### src/rtl/ber_align_ctrl.sv
// Delay-alignment sequencer for the BER checker: sweeps every PRBS-to-slicer delay,
// scores each over a fixed compare window, locks the best one and accumulates BER counts.
module ber_align_ctrl #(
  parameter int BUFFER    = 16,
  parameter int DELAY     = $clog2(BUFFER),
  parameter int FLUSH_LEN = 16,
  parameter int WIN_LEN   = 128,
  parameter int ERR_THR   = 8,
  parameter int CNT_W     = 32,
  parameter int WIN_W     = $clog2(WIN_LEN + 1)
) (
  input  logic             clock,
  input  logic             i_reset,
  input  logic             i_enable,
  input  logic             i_start,
  input  logic             i_stop,
  input  logic             i_valid,
  input  logic             i_cmp_valid,
  input  logic             i_err,
  output logic [DELAY-1:0] o_delay_sel,
  output logic             o_chk_clear,
  output logic [2:0]       o_state,
  output logic             o_locked,
  output logic             o_fail,
  output logic [WIN_W-1:0] o_best_err,
  output logic [CNT_W-1:0] o_bit_cnt,
  output logic [CNT_W-1:0] o_err_cnt
);

  localparam int FL_W = $clog2(FLUSH_LEN + 1);

  localparam logic [DELAY-1:0] LAST_SEL   = DELAY'(BUFFER - 1);
  localparam logic [FL_W-1:0]  FLUSH_LAST = FL_W'(FLUSH_LEN - 1);
  localparam logic [FL_W-1:0]  FLUSH_DONE = FL_W'(FLUSH_LEN);
  localparam logic [WIN_W-1:0] WIN_LAST   = WIN_W'(WIN_LEN - 1);
  localparam logic [31:0]      THR        = 32'(ERR_THR);

  typedef enum logic [2:0] {
    S_IDLE   = 3'd0,
    S_FLUSH  = 3'd1,
    S_SCAN   = 3'd2,
    S_EVAL   = 3'd3,
    S_LOCKED = 3'd4,
    S_FAIL   = 3'd5
  } state_t;

  state_t           state_reg, state_next;
  logic [DELAY-1:0] delay_sel_reg, delay_sel_next;
  logic [DELAY-1:0] best_sel_reg, best_sel_next;
  logic [WIN_W-1:0] best_err_reg, best_err_next;
  logic [WIN_W-1:0] best_out_reg, best_out_next;
  logic [WIN_W-1:0] win_cnt_reg, win_cnt_next;
  logic [WIN_W-1:0] err_win_reg, err_win_next;
  logic [FL_W-1:0]  flush_cnt_reg, flush_cnt_next;
  logic             chk_clear_reg, chk_clear_next;
  logic [CNT_W-1:0] bit_cnt_reg, bit_cnt_next;
  logic [CNT_W-1:0] err_cnt_reg, err_cnt_next;

  logic             cmp_hit;
  logic             sweep_idle;
  logic             eval_better;
  logic [WIN_W-1:0] eval_err;
  logic [DELAY-1:0] eval_sel;

  assign cmp_hit     = i_valid && i_cmp_valid;
  assign sweep_idle  = (state_reg == S_IDLE) || (state_reg == S_LOCKED) || (state_reg == S_FAIL);
  // Strict less-than: on a tie the earlier (lower) delay keeps the crown.
  assign eval_better = err_win_reg < best_err_reg;
  assign eval_err    = eval_better ? err_win_reg : best_err_reg;
  assign eval_sel    = eval_better ? delay_sel_reg : best_sel_reg;

  always_comb begin
    state_next     = state_reg;
    delay_sel_next = delay_sel_reg;
    best_sel_next  = best_sel_reg;
    best_err_next  = best_err_reg;
    best_out_next  = best_out_reg;
    win_cnt_next   = win_cnt_reg;
    err_win_next   = err_win_reg;
    flush_cnt_next = flush_cnt_reg;
    chk_clear_next = chk_clear_reg;
    bit_cnt_next   = bit_cnt_reg;
    err_cnt_next   = err_cnt_reg;

    if (i_enable) begin
      chk_clear_next = 1'b0;
      if (i_stop) begin
        state_next = S_IDLE;
      end else if (i_start && sweep_idle) begin
        state_next     = S_FLUSH;
        delay_sel_next = '0;
        best_err_next  = '1;
        best_sel_next  = '0;
        bit_cnt_next   = '0;
        err_cnt_next   = '0;
        flush_cnt_next = '0;
        chk_clear_next = 1'b1;
      end else begin
        case (state_reg)
          S_FLUSH: begin
            if (i_valid) begin
              if (flush_cnt_reg == FLUSH_LAST) begin
                state_next   = S_SCAN;
                win_cnt_next = '0;
                err_win_next = '0;
              end else begin
                flush_cnt_next = flush_cnt_reg + 1'b1;
              end
            end
          end
          S_SCAN: begin
            if (cmp_hit) begin
              win_cnt_next = win_cnt_reg + 1'b1;
              err_win_next = err_win_reg + {{(WIN_W-1){1'b0}}, i_err};
              if (win_cnt_reg == WIN_LAST) state_next = S_EVAL;
            end
          end
          S_EVAL: begin
            best_err_next = eval_err;
            best_sel_next = eval_sel;
            if (delay_sel_reg != LAST_SEL) begin
              delay_sel_next = delay_sel_reg + 1'b1;
              flush_cnt_next = '0;
              chk_clear_next = 1'b1;
              state_next     = S_FLUSH;
            end else begin
              delay_sel_next = eval_sel;
              best_out_next  = eval_err;
              if (32'(eval_err) <= THR) begin
                flush_cnt_next = '0;
                chk_clear_next = 1'b1;
                state_next     = S_LOCKED;
              end else begin
                state_next = S_FAIL;
              end
            end
          end
          S_LOCKED: begin
            // Let the checker history refill before any compare is counted.
            if (flush_cnt_reg != FLUSH_DONE) begin
              if (i_valid) flush_cnt_next = flush_cnt_reg + 1'b1;
            end else if (cmp_hit) begin
              if (bit_cnt_reg != '1) bit_cnt_next = bit_cnt_reg + 1'b1;
              if (i_err && (err_cnt_reg != '1)) err_cnt_next = err_cnt_reg + 1'b1;
            end
          end
          default: ;
        endcase
      end
    end
  end

  always_ff @(posedge clock or negedge i_reset) begin
    if (!i_reset) begin
      state_reg     <= S_IDLE;
      delay_sel_reg <= '0;
      best_sel_reg  <= '0;
      best_err_reg  <= '0;
      best_out_reg  <= '0;
      win_cnt_reg   <= '0;
      err_win_reg   <= '0;
      flush_cnt_reg <= '0;
      chk_clear_reg <= 1'b0;
      bit_cnt_reg   <= '0;
      err_cnt_reg   <= '0;
    end else begin
      state_reg     <= state_next;
      delay_sel_reg <= delay_sel_next;
      best_sel_reg  <= best_sel_next;
      best_err_reg  <= best_err_next;
      best_out_reg  <= best_out_next;
      win_cnt_reg   <= win_cnt_next;
      err_win_reg   <= err_win_next;
      flush_cnt_reg <= flush_cnt_next;
      chk_clear_reg <= chk_clear_next;
      bit_cnt_reg   <= bit_cnt_next;
      err_cnt_reg   <= err_cnt_next;
    end
  end

  assign o_delay_sel = delay_sel_reg;
  assign o_chk_clear = chk_clear_reg;
  assign o_state     = state_reg;
  assign o_locked    = (state_reg == S_LOCKED);
  assign o_fail      = (state_reg == S_FAIL);
  assign o_best_err  = best_out_reg;
  assign o_bit_cnt   = bit_cnt_reg;
  assign o_err_cnt   = err_cnt_reg;

endmodule

### config.mk
export PLATFORM = asap7
export DESIGN_NAME = ber_align_ctrl
export DESIGN_NICKNAME = d
export VERILOG_FILES = /design/src/rtl/ber_align_ctrl.sv
export SDC_FILE = /design/constraint.sdc
export NUM_CORES = 1
export LEC_CHECK = 0
export ABC_AREA = 1
export BUFFER_PORTS_ARGS = -buffer_cell BUFx2_ASAP7_75t_R
export CAP_MARGIN = 20
export CORE_ASPECT_RATIO = 0.5
export CORE_MARGIN = 1
export CORE_UTILIZATION = 30
export CORNER = TC
export DETAILED_ROUTE_END_ITERATION = 8
export GPL_TIMING_DRIVEN = 1
export SETUP_SLACK_MARGIN = 5.0
export SYNTH_ARGS = -nofsm -noshare
export SYNTH_HDL_FRONTEND = slang
export SYNTH_SLANG_ARGS = --single-unit
### constraint.sdc
# times in ps, capacitances in fF
create_clock -name clock -period 796 [get_ports clock]
set_input_delay 199 -clock clock [delete_from_list [all_inputs] [get_ports clock]]
set_output_delay 199 -clock clock [all_outputs]
set_load 3 [all_outputs]
==> key figures, run 1 <==
Place
  • Port Buf Inserts: 89
  • DP Cell Count: 1,185
  • Post-DP HPWL: 1710 um
  • Routability Congestion: 0.616

Drt
  • DR WL/cell: just under 2 um
  • Highest routing layer actually used: M5
  • Iteration-0 DRC Markers: 174
  • DRT Pass-1 Iters: 3
  • DRT Wirelength: roughly 2400 um
  • DR vias: 8,369
  • Via/cell ratio: 6.88
  • WL M4: ~120 um
  • DR WL M3: between 1000 and 1500 um
  • Routed length on M2: ~880 um
  • Residual DRC: 0
  • Final ANT Viol Nets: 0

Floorplanning
  • I/O Pins: 90
  • Horiz. Die Dim: 29.2 um
  • Number of core rows: 50
  • CORE AREA: ~370 um^2
  • Chip height: roughly 16 um
  • Die area: 457 um^2
  • Starting Density: 30.3%

Clocking
  • Post-CTS sizing: 0
  • Root Buffer: BUFx8
  • Later-pin clock latency in the skew report: approximately 80 ps
  • Clock buffer depth: 2
  • Clock buffer count from CTS: 17
  • CTS sink count: 113
  • Setup bufs post-CTS: 0
  • Clock Pin Slew Worst Setup and Hold Paths: about 12 ps
  • H-Tree Depth: 4
  • Hold buffer count at CTS: 0
  • CTS tree: built

Synth
  • Ys flop type: DFFASRHQNx1
  • Netlist cell types: 40
  • YS warnings: 1
  • Sequential-to-total area share from yosys stat: 38.5%
  • Cells after synthesis: 881
  • Synthesized area: about 110 um^2
  • Flops & latches, synth: 113
  • Avg Cell Area, Syn: around 0.13 um^2
  • Post-synthesis async set-or-reset flop share: between 90% and 100%

STA
  • Max Slew Vio Count: 0
  • Worst slew pin tran: 218 ps
  • Skew final: slightly above 8 ps
  • RSZ-0062 raised after global routing: false
  • Min cycle time layout: 508 ps
  • Setup TNS: 0 ps
  • Fmax: between 1500 and 2000 MHz
  • Setup violators final: 0
  • Final hold violation count: 0
  • Period Utilization, post-route: 63.8%
  • Slew margin rel.: 31.8%

Setup path
  • CP max FO: 21
  • Critical path required time: 848 ps
  • CP Class: in -> reg
  • CP arrival: 560 ps
  • Setup crit start kind: primary input
  • Critical Path End Type: register
  • Reg2reg setup slack: 303 ps

Flow run
  • Max-Cap Viols: 0

Global routing
  • Largest net degree at the start of global routing: ~100
  • Global-route wire length before repair: 3770 um
  • Total track usage: 6.28%
  • Vias in the first global route: between 7,000 and 8,000
  • GR Overflow Total: 0

Cells and area
  • Layout cell share with drive strength beyond 1: 18.0%
  • Nets: 1,086
  • Ant. Diodes: 0
  • Fin cells: about 1,200
  • Most common cell after layout, fill and taps aside: INVx1
  • Multi-input logic area: approximately 59 um^2
  • # fillers: 1,779
  • Area growth syn-to-layout: 18.3%
  • Reg area: 42.8 um^2
  • Most frequent cells in the layout: INVx1 (150), NAND2x1 (138), DFFASRHQNx1 (113), TIEHIx1 (113), BUFx2 (89)
  • Final core occ: a little over a third

Power and ir drop
  • Pwr Density: 5390 mW/mm^2
  • Leak pwr: 0.102 uW
  • Max IR drop VDD: 2.23 mV
  • Tot Pwr: 710 uW

Hold path
  • Worst min-delay path class: reg -> reg

Status
  • Outcome: finished, final reports clean
-- kinds of logic after synthesis --
group	count (synthesis)	share of synthesized area [%]
XOR/XNOR	8	1.18
AO/OA/AOI/OAI	197	20.1
buffers and inverters	185	8.51
AND/OR/NAND/NOR	377	31.7
other	1	0.0393
flip-flops	113	38.5
-- worst paths after layout --
kind	depth (start not counted)	start	end
max	8	i_start	o_chk_clear
min	1	best_sel_reg[1]	best_sel_reg[1]
max reg2reg	9	o_state[0]	o_chk_clear
min reg2reg	1	best_sel_reg[1]	best_sel_reg[1]
max in group asynchronous	2	i_reset	o_err_cnt[23]
min in group asynchronous	1	i_reset	o_best_err[4]
-- cells in the mapped netlist, types with 4 or more instances --
master,n,area [um^2]
OAI21x1,66,7.70
AND5x1,5,0.583
BUFx3,5,0.437
NAND3x1,13,2.08
XNOR2x2,5,0.802
AOI22x1,8,1.17
OA21x2,17,1.74
AO21x1,44,3.85
AOI21x1,35,4.08
AOI211x1,6,1.05
OR3x1,21,1.84
INVx1,150,6.56
NOR3x1,9,1.44
AND2x2,25,2.19
NAND2x1,138,12.1
INVx2,4,0.233
DFFASRHQNx1,113,42.8
BUFx2,21,1.53
OR2x2,5,0.437
AO32x1,11,1.28
NOR2x1,81,7.09
AND3x1,63,5.51
AND4x1,7,0.714
-- report_power, final --
group	total (uW)	internal (uW)	switching (uW)
logic	238	86.9	151
clock network	263	178	85.4
registers	208	170	37.6
-- worst max-delay path, cell delays in order --
cell	delay (ps)
BUFx2	15
AND3x1	57
INVx1	86
AND2x2	57
NOR2x1	31
INVx1	60
AO21x1	40
OAI21x1	9
-- per-layer routing --
metal	vias to the layer above	GRT usage, %
M4	109	1.46
M6	0	0
M1	3133	-
M3	382	14.0
M2	4745	13.2
M5	0	1.59
M7	-	0
-- metrics by stage --
| step | hold slack (ps) | area (um^2) | setup slack (ps) |
|---|---|---|---|
| 6_report | 57.7 | 132 | 288 |
| 5_1_grt | 59.0 | 132 | 274 |
| 3_5_place_dp | 57.3 | 124 | 207 |
| 2_1_floorplan | 54.8 | 116 | 343 |
| 3_3_place_gp | 57.6 | 124 | 210 |
| 4_1_cts | 57.6 | 132 | 288 |
-- final cells by class --
type / instances / share of cell area (%)
Multi-Input combinational cell: 582 / 44.8
Sequential cell: 113 / 32.5
Timing Repair Buffer: 95 / 5.38
Inverter: 156 / 5.28
Clock buffer: 25 / 5.08
Tie cell: 113 / 3.75
Tap cell: 126 / 2.79
Clock inverter: 7 / 0.399
No activity file was read; power rests on OpenSTA's default activity.
==> run 2: changes to the inputs <==
==> constraint.sdc (replaced) <==
# times in ps, capacitances in fF
create_clock -name clock -period 450 [get_ports clock]
set_input_delay 112.5 -clock clock [delete_from_list [all_inputs] [get_ports clock]]
set_output_delay 112.5 -clock clock [all_outputs]
set_load 3 [all_outputs]
==> key figures, run 2 (synthesis results as in run 1) <==
Status
  • Outcome: finished, final reports clean

Cells and area
  • # fillers: 1,845 (+3.7%)
  • Layout cell share with drive strength beyond 1: 19.0% (+1.0 points)
  • Most frequent cells in the layout: INVx1 (150), NAND2x1 (138), DFFASRHQNx1 (113), TIEHIx1 (113), BUFx2 (90)
  • Ant. Diodes: 0 (unchanged)
  • Nets: 1,100 (+1.3%)
  • Most common cell after layout, fill and taps aside: INVx1
  • Area growth syn-to-layout: 19.6%

STA
  • Setup violators final: 0 (unchanged)
  • Setup TNS: 0 ps (unchanged)
  • Setup slack after layout: 34.1 ps (-254 ps)
  • RSZ-0062 raised after global routing: false
  • Fmax: 2400 MHz
  • Max Slew Vio Count: 0 (unchanged)
  • Min cycle time layout: 416 ps
  • Period Utilization, post-route: 92.4%
  • Slew margin rel.: 52.9% (+21 points)
  • Worst slew pin tran: 151 ps (-67.6 ps)
  • Skew final: 9.50 ps (+1.23 ps)
  • Final hold violation count: 0 (unchanged)

Drt
  • Residual DRC: 0 (unchanged)
  • DR vias: 8,282 (-1.0%)
  • DRT Wirelength: 2400 um (+1.4%)
  • DRT Pass-1 Iters: 3 (unchanged)
  • Iteration-0 DRC Markers: 185 (+6.3%)
  • Via/cell ratio: 6.73 (-2.2%)
  • DR WL/cell: 1.95 um (+0.28%)
  • Final ANT Viol Nets: 0 (unchanged)

Clocking
  • Root Buffer: BUFx8
  • Clock buffer depth: 2 (unchanged)
  • Hold buffer count at CTS: 0 (unchanged)
  • Clock buffer count from CTS: 17 (unchanged)
  • H-Tree Depth: 4 (unchanged)
  • Setup bufs post-CTS: 0 (unchanged)
  • Later-pin clock latency in the skew report: 81 ps (about the same)
  • Post-CTS sizing: 0 (unchanged)
  • CTS sink count: 113 (unchanged)
  • CTS tree: built
  • Clock Pin Slew Worst Setup and Hold Paths: 12 ps (about the same)

Setup path
  • CP max FO: 12 (-43%)
  • Top Family by Delay on Critical Path: simple AND/OR/NAND/NOR gates
  • Reg2Reg Depth: 11 (+2)
  • CP arrival: 470 ps (-90 ps)
  • Critical path required time: 504 ps (-344 ps)
  • CP dominant cell by count: OAI21x1
  • Max incr delay on CP: 78 ps (-8 ps)
  • Critical path cell sequence: XNOR2x2 > NAND2x1 > OAI21x1 > NAND2x2 > NAND2x2 > NOR2x1 > AOI21x1 > OAI21x1 > AOI21x1 > OR2x2 > OAI21x1
  • CP max stage cell: DFFASRHQNx1
  • Setup crit start kind: register
  • Worst r2r dst: flush_cnt_reg[3]
  • CP Class: reg -> reg
  • Buffers & Inverters on Critical Path: 0 (-3)
  • Critical Path End Type: register
  • Reg2reg setup slack: 34 ps (-269 ps)
  • Reg-to-reg startpoint: err_win_reg[2]

Floorplanning
  • CORE AREA: 367 um^2 (unchanged)
  • I/O Pins: 90 (unchanged)
  • Die area: 457 um^2 (unchanged)
  • Starting Density: 30.3% (unchanged)
  • Horiz. Die Dim: 29.2 um (unchanged)
  • Chip height: 15.6 um (unchanged)
  • Number of core rows: 50 (unchanged)

Power and ir drop
  • Max IR drop VDD: 4.44 mV (+99%)
  • Leak pwr: 0.105 uW (+2.8%)
  • Pwr Density: 9520 mW/mm^2 (+77%)

Global routing
  • Vias in the first global route: 7,733 (+1.1%)
  • Largest net degree at the start of global routing: 47 (-52%)
  • Global-route wire length before repair: 3850 um (+2.0%)
  • GR Overflow Total: 0 (unchanged)
  • Total track usage: 6.40% (+0.12 points)

Place
  • Port Buf Inserts: 89 (unchanged)
  • Pre-CTS WS: 38.5 ps (-169 ps)
  • Post-DP HPWL: 1790 um (+5.0%)
  • Routability Congestion: 0.573 (-7.1%)

Flow run
  • Max-Cap Viols: 0 (unchanged)

Hold path
  • Worst min-delay path class: in -> async
## run 2: worst reg2reg max path: cells and delay by family (launching register included)
kind	cells	stage delay, ps
compound gates	5	119
xor+xnor	1	46
flops	1	78
simple gates	5	148
## run 2: how the worst max path moves through the flow
stage,depth (start not counted),from,endpoint
after floorplan,12,err_win_reg[7],flush_cnt_reg[3]
after global placement,9,i_enable,o_bit_cnt[9]
after detailed placement,11,best_err_reg[7],flush_cnt_reg[3]
after CTS,11,best_err_reg[7],flush_cnt_reg[3]
after global routing,11,err_win_reg[1],flush_cnt_reg[0]
final,11,err_win_reg[2],flush_cnt_reg[3]
## run 2: metrics by stage
step,util (%),hold WS [ps],cell area (um^2),std cells,total power [uW]
after floorplan,-,54.8,116,993,710
after global placement,34.3,57.2,126,1199,797
after detailed placement,34.3,57.7,126,1199,802
after CTS,36.2,40.3,133,1231,1280
after global routing,36.2,40.5,133,1231,1310
final,36.2,41.1,133,1231,1270
## run 2: layout make-up
class / count / area [um^2] / area share, %
Clock buffer: 26 / 6.79 / 5.10
Sequential cell: 113 / 42.8 / 32.2
Timing Repair Buffer: 109 / 8.49 / 6.37
Inverter: 156 / 6.95 / 5.22
Tap cell: 126 / 3.67 / 2.76
Clock inverter: 6 / 0.481 / 0.361
Tie cell: 113 / 4.94 / 3.71
Multi-Input combinational cell: 582 / 59.0 / 44.3
## run 2: report_power, final
group | internal, uW | total, uW | leakage (uW) | switching (uW)
Sequential | 301 | 366 | 0.0177 | 65.1
Combinational | 161 | 430 | 0.0759 | 269
Clock | 319 | 472 | 0.0110 | 153
Total | 780 | 1270 | 0.105 | 487
## run 2: metal layers
| layer | vias to the layer above | wire length (um) | GRT usage (%) |
|---|---|---|---|
| M1 | 3160 | - | - |
| M7 | - | 0 | 0 |
| M5 | 0 | 92 | 1.75 |
| M6 | 0 | 0 | 0 |
| M2 | 4632 | 881 | 13.3 |
| M3 | 377 | 1290 | 14.2 |
| M4 | 113 | 135 | 1.61 |
